--- src/rtl/traffic_light_monitor.sv ---
// Passive checker for a two-way junction light bus: decodes both sides and flags illegal
// codes, sequence, conflict, fairness and dwell violations. Define TRAFFIC_LIGHT_MONITOR_COUNT_EN for cycle counters.
module traffic_light_monitor #(
  parameter int MAX_HOLD = 8,
  parameter int CNT_W    = 8
) (
  input  logic             clk,
  input  logic             rst_n,
  input  logic [2:0]       lights_a,
  input  logic [2:0]       lights_b,
  input  logic             clr,
  output logic [1:0]       phase_a,
  output logic [1:0]       phase_b,
  output logic             err_code,
  output logic             err_seq,
  output logic             err_conflict,
  output logic             err_fair,
  output logic             err_stall,
  output logic             err_any,
`ifdef TRAFFIC_LIGHT_MONITOR_COUNT_EN
  output logic [5:0]       first_err,
  output logic [CNT_W-1:0] cycles_a,
  output logic [CNT_W-1:0] cycles_b
`else
  output logic [5:0]       first_err
`endif
);

  localparam logic [1:0] PH_R  = 2'd0;
  localparam logic [1:0] PH_RA = 2'd1;
  localparam logic [1:0] PH_G  = 2'd2;
  localparam logic [1:0] PH_A  = 2'd3;

  localparam int HOLD_W = $clog2(MAX_HOLD + 2);
  localparam logic [HOLD_W-1:0] HOLD_LIM = HOLD_W'(MAX_HOLD);
  localparam logic [HOLD_W-1:0] HOLD_SAT = HOLD_W'(MAX_HOLD + 1);

  typedef enum logic [1:0] {
    T_UNKNOWN = 2'd0,
    T_A       = 2'd1,
    T_B       = 2'd2
  } turn_t;

  function automatic logic code_legal(input logic [2:0] c);
    return (c == 3'b100) || (c == 3'b110) || (c == 3'b001) || (c == 3'b010);
  endfunction

  function automatic logic [1:0] code_phase(input logic [2:0] c);
    case (c)
      3'b110:  return PH_RA;
      3'b001:  return PH_G;
      3'b010:  return PH_A;
      default: return PH_R;
    endcase
  endfunction

  // Phase encoding is ordered so every legal move is "hold" or "+1 modulo 4".
  function automatic logic step_ok(input logic [1:0] prev, input logic [1:0] cur);
    return (cur == prev) || (cur == prev + 2'd1);
  endfunction

  function automatic logic [HOLD_W-1:0] hold_step(input logic [HOLD_W-1:0] cnt,
                                                  input logic legal, input logic pv,
                                                  input logic [1:0] prev, input logic [1:0] cur);
    if (!legal || cur == PH_R) return '0;
    if (!pv || cur != prev) return HOLD_W'(1);
    if (cnt >= HOLD_SAT) return HOLD_SAT;
    return cnt + HOLD_W'(1);
  endfunction

  logic              pv_a, pv_b;
  logic [HOLD_W-1:0] hold_a, hold_b;
  turn_t             turn;

  logic              legal_a_p0, legal_b_p0;
  logic [1:0]        dec_a_p0, dec_b_p0;
  logic              red_a_p0, red_b_p0;
  logic              start_a_p0, start_b_p0;
  logic              done_a_p0, done_b_p0;
  logic [HOLD_W-1:0] hold_a_nxt_p0, hold_b_nxt_p0;
  logic              code_hit_p0, seq_hit_p0, conflict_hit_p0, fair_hit_p0, stall_hit_p0;
  logic              any_hit_p0;
  logic              code_nxt_p0, seq_nxt_p0, conflict_nxt_p0, fair_nxt_p0, stall_nxt_p0;

  // Decode and violation detection on the current sample
  assign legal_a_p0 = code_legal(lights_a);
  assign legal_b_p0 = code_legal(lights_b);
  assign dec_a_p0   = code_phase(lights_a);
  assign dec_b_p0   = code_phase(lights_b);
  assign red_a_p0   = legal_a_p0 && (dec_a_p0 == PH_R);
  assign red_b_p0   = legal_b_p0 && (dec_b_p0 == PH_R);

  assign start_a_p0 = legal_a_p0 && pv_a && (phase_a == PH_R) && (dec_a_p0 == PH_RA);
  assign start_b_p0 = legal_b_p0 && pv_b && (phase_b == PH_R) && (dec_b_p0 == PH_RA);
  assign done_a_p0  = legal_a_p0 && pv_a && (phase_a == PH_A) && (dec_a_p0 == PH_R);
  assign done_b_p0  = legal_b_p0 && pv_b && (phase_b == PH_A) && (dec_b_p0 == PH_R);

  assign hold_a_nxt_p0 = hold_step(hold_a, legal_a_p0, pv_a, phase_a, dec_a_p0);
  assign hold_b_nxt_p0 = hold_step(hold_b, legal_b_p0, pv_b, phase_b, dec_b_p0);

  assign code_hit_p0     = !legal_a_p0 || !legal_b_p0;
  assign seq_hit_p0      = (legal_a_p0 && pv_a && !step_ok(phase_a, dec_a_p0)) ||
                           (legal_b_p0 && pv_b && !step_ok(phase_b, dec_b_p0));
  assign conflict_hit_p0 = !red_a_p0 && !red_b_p0;
  assign fair_hit_p0     = (start_a_p0 && start_b_p0) ||
                           ((turn == T_A) && start_a_p0) ||
                           ((turn == T_B) && start_b_p0);
  assign stall_hit_p0    = (hold_a_nxt_p0 > HOLD_LIM) || (hold_b_nxt_p0 > HOLD_LIM);
  assign any_hit_p0      = code_hit_p0 || seq_hit_p0 || conflict_hit_p0 ||
                           fair_hit_p0 || stall_hit_p0;

  // A clear in the same cycle as a fresh violation still leaves that flag set
  assign code_nxt_p0     = (err_code     && !clr) || code_hit_p0;
  assign seq_nxt_p0      = (err_seq      && !clr) || seq_hit_p0;
  assign conflict_nxt_p0 = (err_conflict && !clr) || conflict_hit_p0;
  assign fair_nxt_p0     = (err_fair     && !clr) || fair_hit_p0;
  assign stall_nxt_p0    = (err_stall    && !clr) || stall_hit_p0;

  // Registered state and outputs
  always_ff @(posedge clk or negedge rst_n) begin
    if (!rst_n) begin
      phase_a      <= PH_R;
      phase_b      <= PH_R;
      pv_a         <= 1'b0;
      pv_b         <= 1'b0;
      hold_a       <= '0;
      hold_b       <= '0;
      turn         <= T_UNKNOWN;
      err_code     <= 1'b0;
      err_seq      <= 1'b0;
      err_conflict <= 1'b0;
      err_fair     <= 1'b0;
      err_stall    <= 1'b0;
      err_any      <= 1'b0;
      first_err    <= '0;
    end else begin
      if (legal_a_p0) phase_a <= dec_a_p0;
      if (legal_b_p0) phase_b <= dec_b_p0;
      pv_a   <= legal_a_p0;
      pv_b   <= legal_b_p0;
      hold_a <= hold_a_nxt_p0;
      hold_b <= hold_b_nxt_p0;

      // Simultaneous starts leave the turn where it was
      if (start_a_p0 && !start_b_p0)      turn <= T_A;
      else if (start_b_p0 && !start_a_p0) turn <= T_B;

      err_code     <= code_nxt_p0;
      err_seq      <= seq_nxt_p0;
      err_conflict <= conflict_nxt_p0;
      err_fair     <= fair_nxt_p0;
      err_stall    <= stall_nxt_p0;
      err_any      <= code_nxt_p0 || seq_nxt_p0 || conflict_nxt_p0 ||
                      fair_nxt_p0 || stall_nxt_p0;

      if (any_hit_p0 && (!err_any || clr)) first_err <= {lights_a, lights_b};
      else if (clr)                        first_err <= '0;
    end
  end

`ifdef TRAFFIC_LIGHT_MONITOR_COUNT_EN
  // Completed-cycle counters, one per A->R transition
  always_ff @(posedge clk or negedge rst_n) begin
    if (!rst_n) begin
      cycles_a <= '0;
      cycles_b <= '0;
    end else if (clr) begin
      cycles_a <= '0;
      cycles_b <= '0;
    end else begin
      cycles_a <= cycles_a + CNT_W'(done_a_p0);
      cycles_b <= cycles_b + CNT_W'(done_b_p0);
    end
  end
`else
  logic             unused_done;
  logic [CNT_W-1:0] unused_cnt;
  assign unused_done = done_a_p0 ^ done_b_p0;
  assign unused_cnt  = '0;
`endif

endmodule

--- config.mk ---
export PLATFORM = asap7
export DESIGN_NAME = traffic_light_monitor
export DESIGN_NICKNAME = d
export VERILOG_FILES = /design/src/rtl/traffic_light_monitor.sv
export SDC_FILE = /design/constraint.sdc
export NUM_CORES = 1
export LEC_CHECK = 0
export ABC_CLOCK_PERIOD_IN_PS = 352
export BUFFER_PORTS_ARGS = -buffer_cell BUFx4_ASAP7_75t_R
export CAP_MARGIN = 25
export CORE_ASPECT_RATIO = 1.5
export CORE_UTILIZATION = 55
export CORNER = TC
export DETAILED_ROUTE_END_ITERATION = 8
export PLACE_DENSITY = 0.86
export SLEW_MARGIN = 20
export SYNTH_ARGS = -nofsm -noshare
export SYNTH_HDL_FRONTEND = slang
export SYNTH_SLANG_ARGS = --single-unit
--- constraint.sdc ---
# times in ps, capacitances in fF
create_clock -name clk -period 352 [get_ports clk]
set_input_delay 17.6 -clock clk [delete_from_list [all_inputs] [get_ports clk]]
set_output_delay 17.6 -clock clk [all_outputs]
set_load 0.5 [all_outputs]
Word level (Yosys, flattened, before mapping)
Cells that the tools add are included.

Equality and inequality tests: 18. Reduce and logical (&&, ||, !) cells: 71. Shift operators: 0. Mux-type cells: 30. Multiply operators: 0. $add $sub $neg: 4. Div/mod/pow operators: 0. Bitwise operators: 0. Magnitude comparators: 4.

Operators with widths (number): $mux 4 (12); $logic_or 1x1->1 (31); $logic_and 1x1->1 (22); $eq 3x3->1 const B (4); $logic_not 1->1 (12); $mux 1 (12); $mux 6 (2); $pmux 2 s3 (2); $add 4x1->4 const B (2); $eq 2x2->1 (4); $ge 4x4->1 const B (2); $gt 4x4->1 const B (2); $logic_not 2->1 (4); $eq 2x1->1 const B (3); $eq 3x1->1 const B (2); $eq 3x2->1 const B (2); $add 2x1->2 const B (2); $mux 2 (2); $ne 2x2->1 (2); $reduce_bool 2->1 (2); $eq 2x2->1 const B (1).

Bits in read-only memories: 0. Bits in latches: 0. Word-level logic and storage cells: 141. Memories kept: 0. Output and inout port bits: 16. Input bits: 9. Flip-flop bits (word level): 28. RAM bits: 0.

Depth between registers and ports, before layout
Gate-level depths: netlist (run 1).

Word-level depth: 18. Depth in mapped cells: 8.

Least setup slack after synthesis (run 1)
Ideal clock, no wire load.

Path kind: register to register. Start: register phase_b[0]. End: register first_err[0]. Required time: 343.3 ps. Setup slack: 40.5 ps. Data arrival time: 302.8 ps. Clock period less this slack: 311.5 ps. Stages on the path, launching flop included: 9. Buffers on the path: 1. Library setup time: 8.7 ps. Cell sequence: DFFASRHQNx1 > BUFx6f > NAND2x2 > OR5x1 > OA21x2 > OA33x2 > AND4x1 > AO32x1 > AO32x1.

Longest elaborated chain between the ends: 12.

Ends and longest elaborated chain: start, declared (RTL line 13) `output logic [1:0] phase_b,`; start signal, assigned (RTL line 138) `if (legal_b_p0) phase_b <= dec_b_p0;`; $ne 2x2->1 / $add 2x1->2 (equally long branches) (RTL line 66, 59); $logic_or 1x1->1 / $eq 2x2->1 (equally long branches) (RTL line 66, 59); $mux 4 / $logic_or 1x1->1 (equally long branches) (RTL line 66, 59); $mux 4 / $logic_not 1->1 (equally long branches) (RTL line 67, 103); $mux 4 / $logic_and 1x1->1 (equally long branches) (RTL line 68, 103); $mux 4 / $logic_or 1x1->1 (equally long branches) (RTL line 67, 102); $mux 4 / $logic_or 1x1->1 (equally long branches) (RTL line 66, 109); $gt 4x4->1 / $logic_or 1x1->1 (equally long branches) (RTL line 108, 109); $logic_or 1x1->1 (on tied branches) (RTL line 108, 109); $logic_or 1x1->1 (*) (RTL line 110) `fair_hit_p0 || stall_hit_p0;`; $logic_and 1x1->1 (*) (RTL line 156) `if (any_hit_p0 && (!err_any || clr)) first_err <= {lights_a, lights_b};`; $mux 6 / $reduce_bool 2->1 (equally long branches); end signal, assigned (RTL line 156); end, declared (RTL line 25) `output logic [5:0] first_err`.

Every way passes the cells marked *; elsewhere a longest branch is shown, timed or not. The select of a mux whose other input is x is not followed. A chain may end at the register's enable or synchronous reset.

Final worst setup path (run 1)
Start: register phase_a[0]. End: register first_err[4].

Longest elaborated chain between the ends: 12.

Ends and longest elaborated chain: start, declared (RTL line 12) `output logic [1:0] phase_a,`; start signal, assigned (RTL line 137) `if (legal_a_p0) phase_a <= dec_a_p0;`; $ne 2x2->1 / $add 2x1->2 (equally long branches) (RTL line 66, 59); $logic_or 1x1->1 / $eq 2x2->1 (equally long branches) (RTL line 66, 59); $mux 4 / $logic_or 1x1->1 (equally long branches) (RTL line 66, 59); $mux 4 / $logic_not 1->1 (equally long branches) (RTL line 67, 102); $mux 4 / $logic_and 1x1->1 (equally long branches) (RTL line 68, 102); $mux 4 / $logic_or 1x1->1 (equally long branches) (RTL line 67, 102); $mux 4 / $logic_or 1x1->1 (equally long branches) (RTL line 66, 109); $gt 4x4->1 / $logic_or 1x1->1 (equally long branches) (RTL line 108, 109); $logic_or 1x1->1 (on tied branches) (RTL line 108, 109); $logic_or 1x1->1 (*) (RTL line 110); $logic_and 1x1->1 (*) (RTL line 156); $mux 6 / $reduce_bool 2->1 (equally long branches).

Marks and branches as above.

==> flow_summary.ini, run 1 <==
[status]
run_status = finished clean

[detailed_routing]
dr.pass1.iters = 4
drt_iter0_drc = 42
wl_m3_um = 254
vias_per_cell = 6.17
dr_wl_m4_um = 41
drc = 0
vias = 1802
ant_nets = 0
m2Wirelength_um = 135
wirelength_um = 451
routedWlPerCell_um = 1.54

[sta]
max_slew_margin = 0.623
rsz0062_at_grt = false
finalSetupTns_ps = 0
fin_ws_ps = 28.4
worst_pin_slew_ps = 121
hold_ws_ps = 0.947
timing.final.crit_period_ps = 324
finalHoldViolations = 0
post-route-period-util = 0.919
skew_ps = 4.49
fmax_mhz = 3090
setup_viol = 0
drv_slew = 0

[layout]
post-route-util = 0.721
layout_commonest_cell = INVx1
final_cells = 292
diodes = 0
drive_above_1_share = 0.303
fill_cells = 229
syn_to_final_growth_pct = 24.3
mostFrequentLayoutCells = INVx1 (31), DFFASRHQNx1 (28), TIEHIx1 (28)
nets = 244

[die]
coreArea_sq_um = 41.9
io_pins = 25
placementRows = 29
dieArea_sq_um = 75.2
start_util = 0.580
dieHeight_um = 10.1
die_x_um = 7.42

[cts]
cts_max_level = 1
clock-sinks = 28
clk_pin_slew_ps = 43
cts_setup_buffers = 0
cts_tree = built
clk_latency_ps = 50
hold_buffers = 9
numCtsBuffers = 3
clock_path_buffers = 2
cts_resized = 0
clockRootBuffer = BUFx2

[power]
powerDensity_nw_per_um2 = 6800
leakage_nw = 19.9
irDropWorstVdd_mv = 3.01

[placement]
port_buffers = 24
gp_congestion = 0.492
hpwl_um = 356
place_ws_ps = 35.7
numPlacedInstances = 279

[setup_path]
r2r-start = phase_a[0]
rrSetupSlack_ps = 28
worstPathRequired_ps = 386
worst-r2r-cell-count = 7
crit_chain = INVx1 > AO21x1 > AO221x1 > AO221x1 > OA21x2 > AO32x1 > AO32x1
crit_path_end = first_err[4]
cpPeakStageDelay_ps = 87
critPathArrivalTime_ps = 358
crit_path_end_kind = flop
start_kind = flop
crit_type = flop to flop
reg2reg_to = first_err[4]
cp-startpoint = phase_a[0]
critPathMaxFanout = 6
crit_path_top_delay_cell = DFFASRHQNx1

[logic_synthesis]
yosysSeqAreaShare = 0.437
ys_warn_count = 1
syn_area_sq_um = 24.3
syn-instance-count = 175
synth_seq_cells = 28
synth_cell_type_count = 31
synth_area_per_cell_sq_um = 0.139

[global_routing]
grt_max_degree = 29
grt_usage = 0.0754
grt-ovfl-total = 0
grt_pass1_wl_um = 744
grt_pass1_vias = 1722

[hold_path]
hp-class = input port to flop

[job]
maxCapViolCount = 0
[worst min path at each step]
stage | startpoint | to | slack [ps] | cells past startpoint
6_report | lights_a[1] | phase_a[0] | 0.9 | 2
5_1_grt | lights_a[1] | phase_a[0] | 0.3 | 2
4_1_cts | lights_a[1] | phase_a[0] | 0.3 | 2
3_5_place_dp | rst_n | err_conflict | 33 | 1
3_3_place_gp | rst_n | err_conflict | 32 | 1
2_1_floorplan | rst_n | err_any | -4 | 0
[state kept, by name, summed over array words and instances (netlist names)]
register / flops
turn: 2
err_seq: 1
err_conflict: 1
err_stall: 1
hold_b: 4
pv_b: 1
first_err: 6
hold_a: 4
err_any: 1
phase_a: 2
err_code: 1
err_fair: 1
pv_a: 1
phase_b: 2
[critical path, delay by kind of cell, from the launching register on]
kind            cells  cell delay (ps)
compound gates      6              185
flops               1               87
buf+inv             1               33
[cell type report]
| class | count | area (sq um) | area share |
|---|---|---|---|
| well taps | 58 | 1.69 | 0.0560 |
| tie cells | 28 | 1.22 | 0.0406 |
| inverters | 31 | 1.36 | 0.0449 |
| repair buffers | 36 | 3.37 | 0.112 |
| flip-flops and latches | 28 | 10.6 | 0.352 |
| multi-input cells | 107 | 11.5 | 0.382 |
| clock buffers | 4 | 0.394 | 0.0130 |
[cells in the mapped netlist]
master	instances	area [sq um]
INVx1	31	1.36
DFFASRHQNx1	28	10.6
NAND2x1	12	1.05
OR3x1	10	0.875
AO21x1	9	0.787
AO32x1	9	1.05
AND3x1	6	0.525
BUFx2	6	0.437
OA21x2	6	0.612
OAI21x1	6	0.700
XOR2x2	6	0.962
NOR2x1	5	0.437
OR2x2	5	0.437
AND4x1	4	0.408
AOI21x1	4	0.467
AND2x2	3	0.262
AO221x1	3	0.437
OA211x2	3	0.350
OR5x1	3	0.350
BUFx6f	2	0.292
MAJx2	2	0.262
OA33x2	2	0.292
XNOR2x2	2	0.321
AND5x1	1	0.117
AO22x1	1	0.131
AO33x2	1	0.146
AOI22x1	1	0.146
NAND2x2	1	0.146
NAND3x1	1	0.160
OR4x1	1	0.102
TIEHIx1	1	0.0437
[layer usage]
layer  share of wire  track usage
M2              0.30        0.143
M6                 0            0
M3              0.56        0.177
M5             0.042       0.0273
M7                 0            0
M4             0.091       0.0155
[cells by family after synthesis]
family,Yosys count,share of synthesized area
buf+inv,39,0.0859
fa+ha+maj,2,0.0108
compound gates,45,0.211
xor+xnor,8,0.0529
other cells,1,0.00180
simple gates,52,0.201
flops,28,0.437
[where the power goes]
group	internal [mW]	switching (mW)	total (mW)
clock	0.0184	0.0262	0.0446
sequential	0.0828	0.00824	0.0910
combinational	0.0362	0.0333	0.0696
total	0.137	0.0677	0.205
[stage by stage]
stage,area [sq um],power (mW)
after floorplan,25.5,0.142
after global routing,30.2,0.211
final,30.2,0.205
after global placement,29.1,0.160
after detailed placement,29.1,0.161
after CTS,30.2,0.206
No activity file was read; power rests on OpenSTA's default activity.
==> run 2: changes to the inputs <==
--- a/config.mk
+++ b/config.mk
@@ -9,10 +9,11 @@
 export BUFFER_PORTS_ARGS = -buffer_cell BUFx4_ASAP7_75t_R
 export CAP_MARGIN = 25
 export CORE_ASPECT_RATIO = 1.5
-export CORE_UTILIZATION = 55
+export CORE_UTILIZATION = 40
 export CORNER = TC
+export CTS_BUF_LIST = BUFx2_ASAP7_75t_R
 export DETAILED_ROUTE_END_ITERATION = 8
-export PLACE_DENSITY = 0.86
+export PLACE_DENSITY = 0.69
 export SLEW_MARGIN = 20
 export SYNTH_ARGS = -nofsm -noshare
 export SYNTH_HDL_FRONTEND = slang
==> flow_summary.ini, run 2 (same netlist as run 1, synthesis figures left out) <==
[detailed_routing]
vias = 1782
routedWlPerCell_um = 1.50
dr_wl_m4_um = 31
drc = 0
drt_iter0_drc = 67
vias_per_cell = 5.84
wl_m3_um = 253
dr.pass1.iters = 4
wirelength_um = 458
ant_nets = 0
m2Wirelength_um = 161

[setup_path]
reg2reg_to = first_err[1]
critPathArrivalTime_ps = 375
crit_chain = NAND2x2 > OR5x1 > OA21x2 > OA33x2 > AND4x1 > AO32x1 > AO32x1
worstPathRequired_ps = 404
path_buf_inv = 0
start_kind = flop
crit_path_end_kind = flop
cpLargestDelayFamily = compound AO/OA/AOI/OAI gates
crit_top_cell = AO32x1
cp-startpoint = phase_b[1]
crit_type = flop to flop
rrSetupSlack_ps = 29
cpPeakStageDelay_ps = 77
crit_path_end = first_err[1]
critPathMaxFanout = 6
crit_path_top_delay_cell = DFFASRHQNx1
r2r-start = phase_b[1]
worst-path-stages = 7
worst-r2r-cell-count = 7

[global_routing]
grt_use_m4 = 0.0110
grt_pass1_vias = 1562
grt-busiest-layer = M2
use_m2 = 0.131
grtUsagem3 = 0.123
grt_max_degree = 29
grt_pass1_wl_um = 738
grt-ovfl-total = 0
grt_usage = 0.0595

[cts]
cts_resized = 0
hold_buffers = 10
clk_pin_slew_ps = 50
numCtsBuffers = 3
clk_latency_ps = 53
clockRootBuffer = BUFx2
cts_max_level = 1
cts_tree = built
clock_path_buffers = 2
cts_setup_buffers = 0
clock-sinks = 28

[sta]
setup_viol = 0
finalHoldViolations = 0
rsz0062_at_grt = false
finalSetupTns_ps = 0
max_slew_margin = 0.615
timing.final.crit_period_ps = 323
worst_pin_slew_ps = 123
post-route-period-util = 0.919
fmax_mhz = 3090
skew_ps = 6.28
drv_slew = 0
hold_ws_ps = 10.2

[placement]
gp_congestion = 0.530
numPlacedInstances = 291
port_buffers = 24
hpwl_um = 355

[layout]
largest_reg_flops = 6
syn_to_final_growth_pct = 25.6
fill_cells = 341
multi_input_area_sq_um = 11.5
regMostFlops = first_err
diodes = 0
reg.largest.list = first_err x6, hold_a x4, hold_b x4
final_cells = 305
layout_commonest_cell = INVx1
drive_above_1_share = 0.306
mostFrequentLayoutCells = INVx1 (31), DFFASRHQNx1 (28), TIEHIx1 (28)
post-route-util = 0.511
regArea_sq_um = 10.6
nets = 245

[power]
intPower_mw = 0.129
power.switching_mw = 0.0700
irDropWorstVdd_mv = 1.52
p_sw_frac = 0.351
pwr-share-clk = 0.196
leakage_nw = 19.8
p_comb_frac = 0.347
p_seq_frac = 0.457
powerDensity_nw_per_um2 = 6530

[die]
dieArea_sq_um = 96.5
io_pins = 25
coreArea_sq_um = 59.7
die_x_um = 8.36
start_util = 0.407
placementRows = 35
dieHeight_um = 11.5

[hold_path]
hp-class = input port to flop

[status]
run_status = finished clean

[job]
maxCapViolCount = 0
## run 2: changes by cell type in the layout (fill, tap and decap cells not counted), sizes merged
| cell | before | now |
|---|---|---|
| INV | 31 | 32 |
## run 2: worst min-delay path, stage by stage
cell and delay, ps:
BUFx2 15, BUFx4 28, AO32x1 24
## run 2: area by class of cell
type,count,share of cell area
clock buffers,3,0.00717
clock inverters,1,0.00239
inverters,31,0.0445
multi-input cells,107,0.378
flip-flops and latches,28,0.348
well taps,70,0.0669
tie cells,28,0.0402
repair buffers,37,0.113
## run 2: metal layers
layer	part of all wire	up-vias
M1	-	700
M2	0.35	978
M3	0.55	90
M4	0.068	14
M5	0.026	0
M6	0	0
M7	0	-
## run 2: how the worst min path moves through the flow
| stage | end | depth (start not counted) | startpoint | slack (ps) |
|---|---|---|---|---|
| finish | first_err[5] | 3 | lights_a[2] | 10 |
| global route | first_err[5] | 3 | lights_a[2] | 8 |
| CTS | first_err[5] | 3 | lights_a[2] | 9 |
| detailed placement | err_seq | 1 | rst_n | 33 |
| global placement | err_seq | 1 | rst_n | 33 |
| floorplan | err_any | 0 | rst_n | -4 |
## run 2: per-stage QoR
step | cell area, sq um | power, mW | setup WS (ps)
6_report | 30.5 | 0.199 | 28.5
5_1_grt | 30.5 | 0.207 | 22.2
4_1_cts | 30.5 | 0.201 | 29.7
3_5_place_dp | 29.5 | 0.161 | 34.4
3_3_place_gp | 29.5 | 0.161 | 36.9
2_1_floorplan | 25.5 | 0.142 | 40.5
## run 2: power by group through the flow
stage / clock [mW] / combinational (mW) / sequential, mW
after floorplan: 0 / 0.0500 / 0.0924
after global placement: 0 / 0.0673 / 0.0938
after detailed placement: 0 / 0.0674 / 0.0939
after CTS: 0.0399 / 0.0694 / 0.0912
after global routing: 0.0418 / 0.0728 / 0.0920
final: 0.0390 / 0.0691 / 0.0912
==> run 3: changes to the inputs <==
--- a/config.mk
+++ b/config.mk
@@ -5,7 +5,7 @@
 export SDC_FILE = /design/constraint.sdc
 export NUM_CORES = 1
 export LEC_CHECK = 0
-export ABC_CLOCK_PERIOD_IN_PS = 352
+export ABC_CLOCK_PERIOD_IN_PS = 280
 export BUFFER_PORTS_ARGS = -buffer_cell BUFx4_ASAP7_75t_R
 export CAP_MARGIN = 25
 export CORE_ASPECT_RATIO = 1.5
@@ -13,7 +13,8 @@
 export CORNER = TC
 export CTS_BUF_LIST = BUFx2_ASAP7_75t_R
 export DETAILED_ROUTE_END_ITERATION = 8
-export PLACE_DENSITY = 0.69
+export GPL_TIMING_DRIVEN = 0
+export PLACE_DENSITY = 0.71
 export SLEW_MARGIN = 20
 export SYNTH_ARGS = -nofsm -noshare
 export SYNTH_HDL_FRONTEND = slang
==> constraint.sdc (replaced) <==
# times in ps, capacitances in fF
create_clock -name clk -period 280 [get_ports clk]
set_input_delay 14 -clock clk [delete_from_list [all_inputs] [get_ports clk]]
set_output_delay 14 -clock clk [all_outputs]
set_load 0.5 [all_outputs]
==> flow_summary.ini, run 3 (same netlist as run 1, synthesis figures left out) <==
[cts]
cts_tree = built
cts_max_level = 1
clk_latency_ps = 52
clock-sinks = 28
clk_pin_slew_ps = 46
numCtsBuffers = 3
clock_path_buffers = 2
clockRootBuffer = BUFx2

[status]
run_status = finished with violations
violations = setup timing

[die]
dieArea_sq_um = 96.5
start_util = 0.407
die_x_um = 8.36
coreArea_sq_um = 59.7
dieHeight_um = 11.5
io_pins = 25
placementRows = 35

[hold_path]
hold_end = phase_a[1]
hold_depth = 3
hp-start = lights_a[2]
hp-class = input port to flop

[detailed_routing]
ant_nets = 0
drc = 0
routedWlPerCell_um = 1.44
wl_m3_um = 261
vias = 1846
vias_per_cell = 5.75
dr_wl_m4_um = 32
drt_iter0_drc = 48
m2Wirelength_um = 154
wirelength_um = 463
dr.pass1.iters = 3

[sta]
skew_ps = 5.87
drv_slew = 0
max_slew_margin = 0.619
fmax_mhz = 3210
setup_viol = 7
worst_pin_slew_ps = 122
timing.final.crit_period_ps = 311
post-route-period-util = 1.11
finalHoldViolations = 0
fin_ws_ps = -31.1
finalSetupTns_ps = -193
rsz0062_at_grt = true

[setup_path]
crit_path_end_kind = flop
r2r-start = phase_a[0]
worstPathRequired_ps = 315
cpPeakStageDelay_ps = 77
reg2reg_to = first_err[4]
worst-r2r-cell-count = 8
crit_type = flop to flop
rrSetupSlack_ps = -31
critPathArrivalTime_ps = 346
crit_chain = BUFx3 > BUFx3 > XOR2x2 > OA33x2 > AO21x1 > AND3x1 > AO32x1 > AO32x1
start_kind = flop
cpLargestDelayFamily = compound AO/OA/AOI/OAI gates
path_buf_inv = 2
crit_path_top_delay_cell = DFFASRHQNx1
critPathMaxFanout = 6

[global_routing]
grt_pass1_wl_um = 767
grt_usage = 0.0606
grt_max_degree = 29
grt_pass1_vias = 1741
grt-ovfl-total = 0

[layout]
drive_above_1_share = 0.363
reg.largest.list = first_err x6, hold_a x4, hold_b x4
nets = 261
fill_cells = 344
fin_area_sq_um = 32.1
regArea_sq_um = 10.6
multi_input_area_sq_um = 11.7
diodes = 0
regMostFlops = first_err
layout_commonest_cell = INVx1
post-route-util = 0.538
mostFrequentLayoutCells = INVx1 (30), DFFASRHQNx1 (28), TIEHIx1 (28)
largest_reg_flops = 6
syn_to_final_growth_pct = 32.3

[placement]
dpl-instance-area_sq_um = 29.8
port_buffers = 23
place_ws_ps = -39.7
gp_congestion = 0.497
hpwl_um = 346

[power]
power_mw = 0.260
powerDensity_nw_per_um2 = 8080
leakage_nw = 22.3
irDropWorstVdd_mv = 1.92

[job]
maxCapViolCount = 0
## run 3: where the power goes
| group | internal (mW) | leakage [nW] | switching, mW |
|---|---|---|---|
| Sequential | 0.104 | 4.73 | 0.00966 |
| Clock | 0.0128 | 0.281 | 0.0348 |
| Combinational | 0.0535 | 17.2 | 0.0448 |
| Total | 0.170 | 22.3 | 0.0893 |
## run 3: metal layers
metal	up-vias	track usage	share of wire
M3	79	0.134	0.56
M1	731	-	-
M2	1024	0.128	0.33
M5	0	0.0213	0.030
M7	-	0	0
M4	12	0.0110	0.069
M6	0	0	0
## run 3: layout make-up
| type | count | area share |
|---|---|---|
| clock buffers | 3 | 0.00681 |
| multi-input cells | 107 | 0.364 |
| plain buffers | 8 | 0.0227 |
| flip-flops and latches | 28 | 0.330 |
| tie cells | 28 | 0.0381 |
| clock inverters | 1 | 0.00227 |
| well taps | 70 | 0.0635 |
| repair buffers | 45 | 0.129 |
| inverters | 31 | 0.0431 |
## run 3: how the worst max path moves through the flow
stage / slack (ps) / end / start / depth (start not counted)
after global routing: -37 / first_err[4] / phase_a[0] / 8
after detailed placement: -40 / first_err[4] / phase_b[0] / 8
after global placement: -39 / first_err[2] / phase_b[0] / 8
final: -31 / first_err[4] / phase_a[0] / 8
after floorplan: -21 / first_err[0] / phase_b[0] / 8
after CTS: -31 / first_err[4] / phase_a[0] / 7
## run 3: tightest hold or removal path, cell delays in order
cell,delay (ps)
BUFx4,22
NAND2x1,14
AO22x1,24
## run 3: metrics by stage
step           std cells  hold WS (ps)
6_report             321          1.36
5_1_grt              321          2.32
4_1_cts              316         0.569
3_5_place_dp         295          28.6
3_3_place_gp         295          28.3
2_1_floorplan        202         -7.16
## run 3: what timing repair did
item	in CTS	in global routing
gates cloned	0	0
hold buffers	8	0
endpoints found under the setup margin	7	9
setup buffers	9	5
hold endpoints to repair	37	0
resized for setup	1	3
pin swaps	9	8
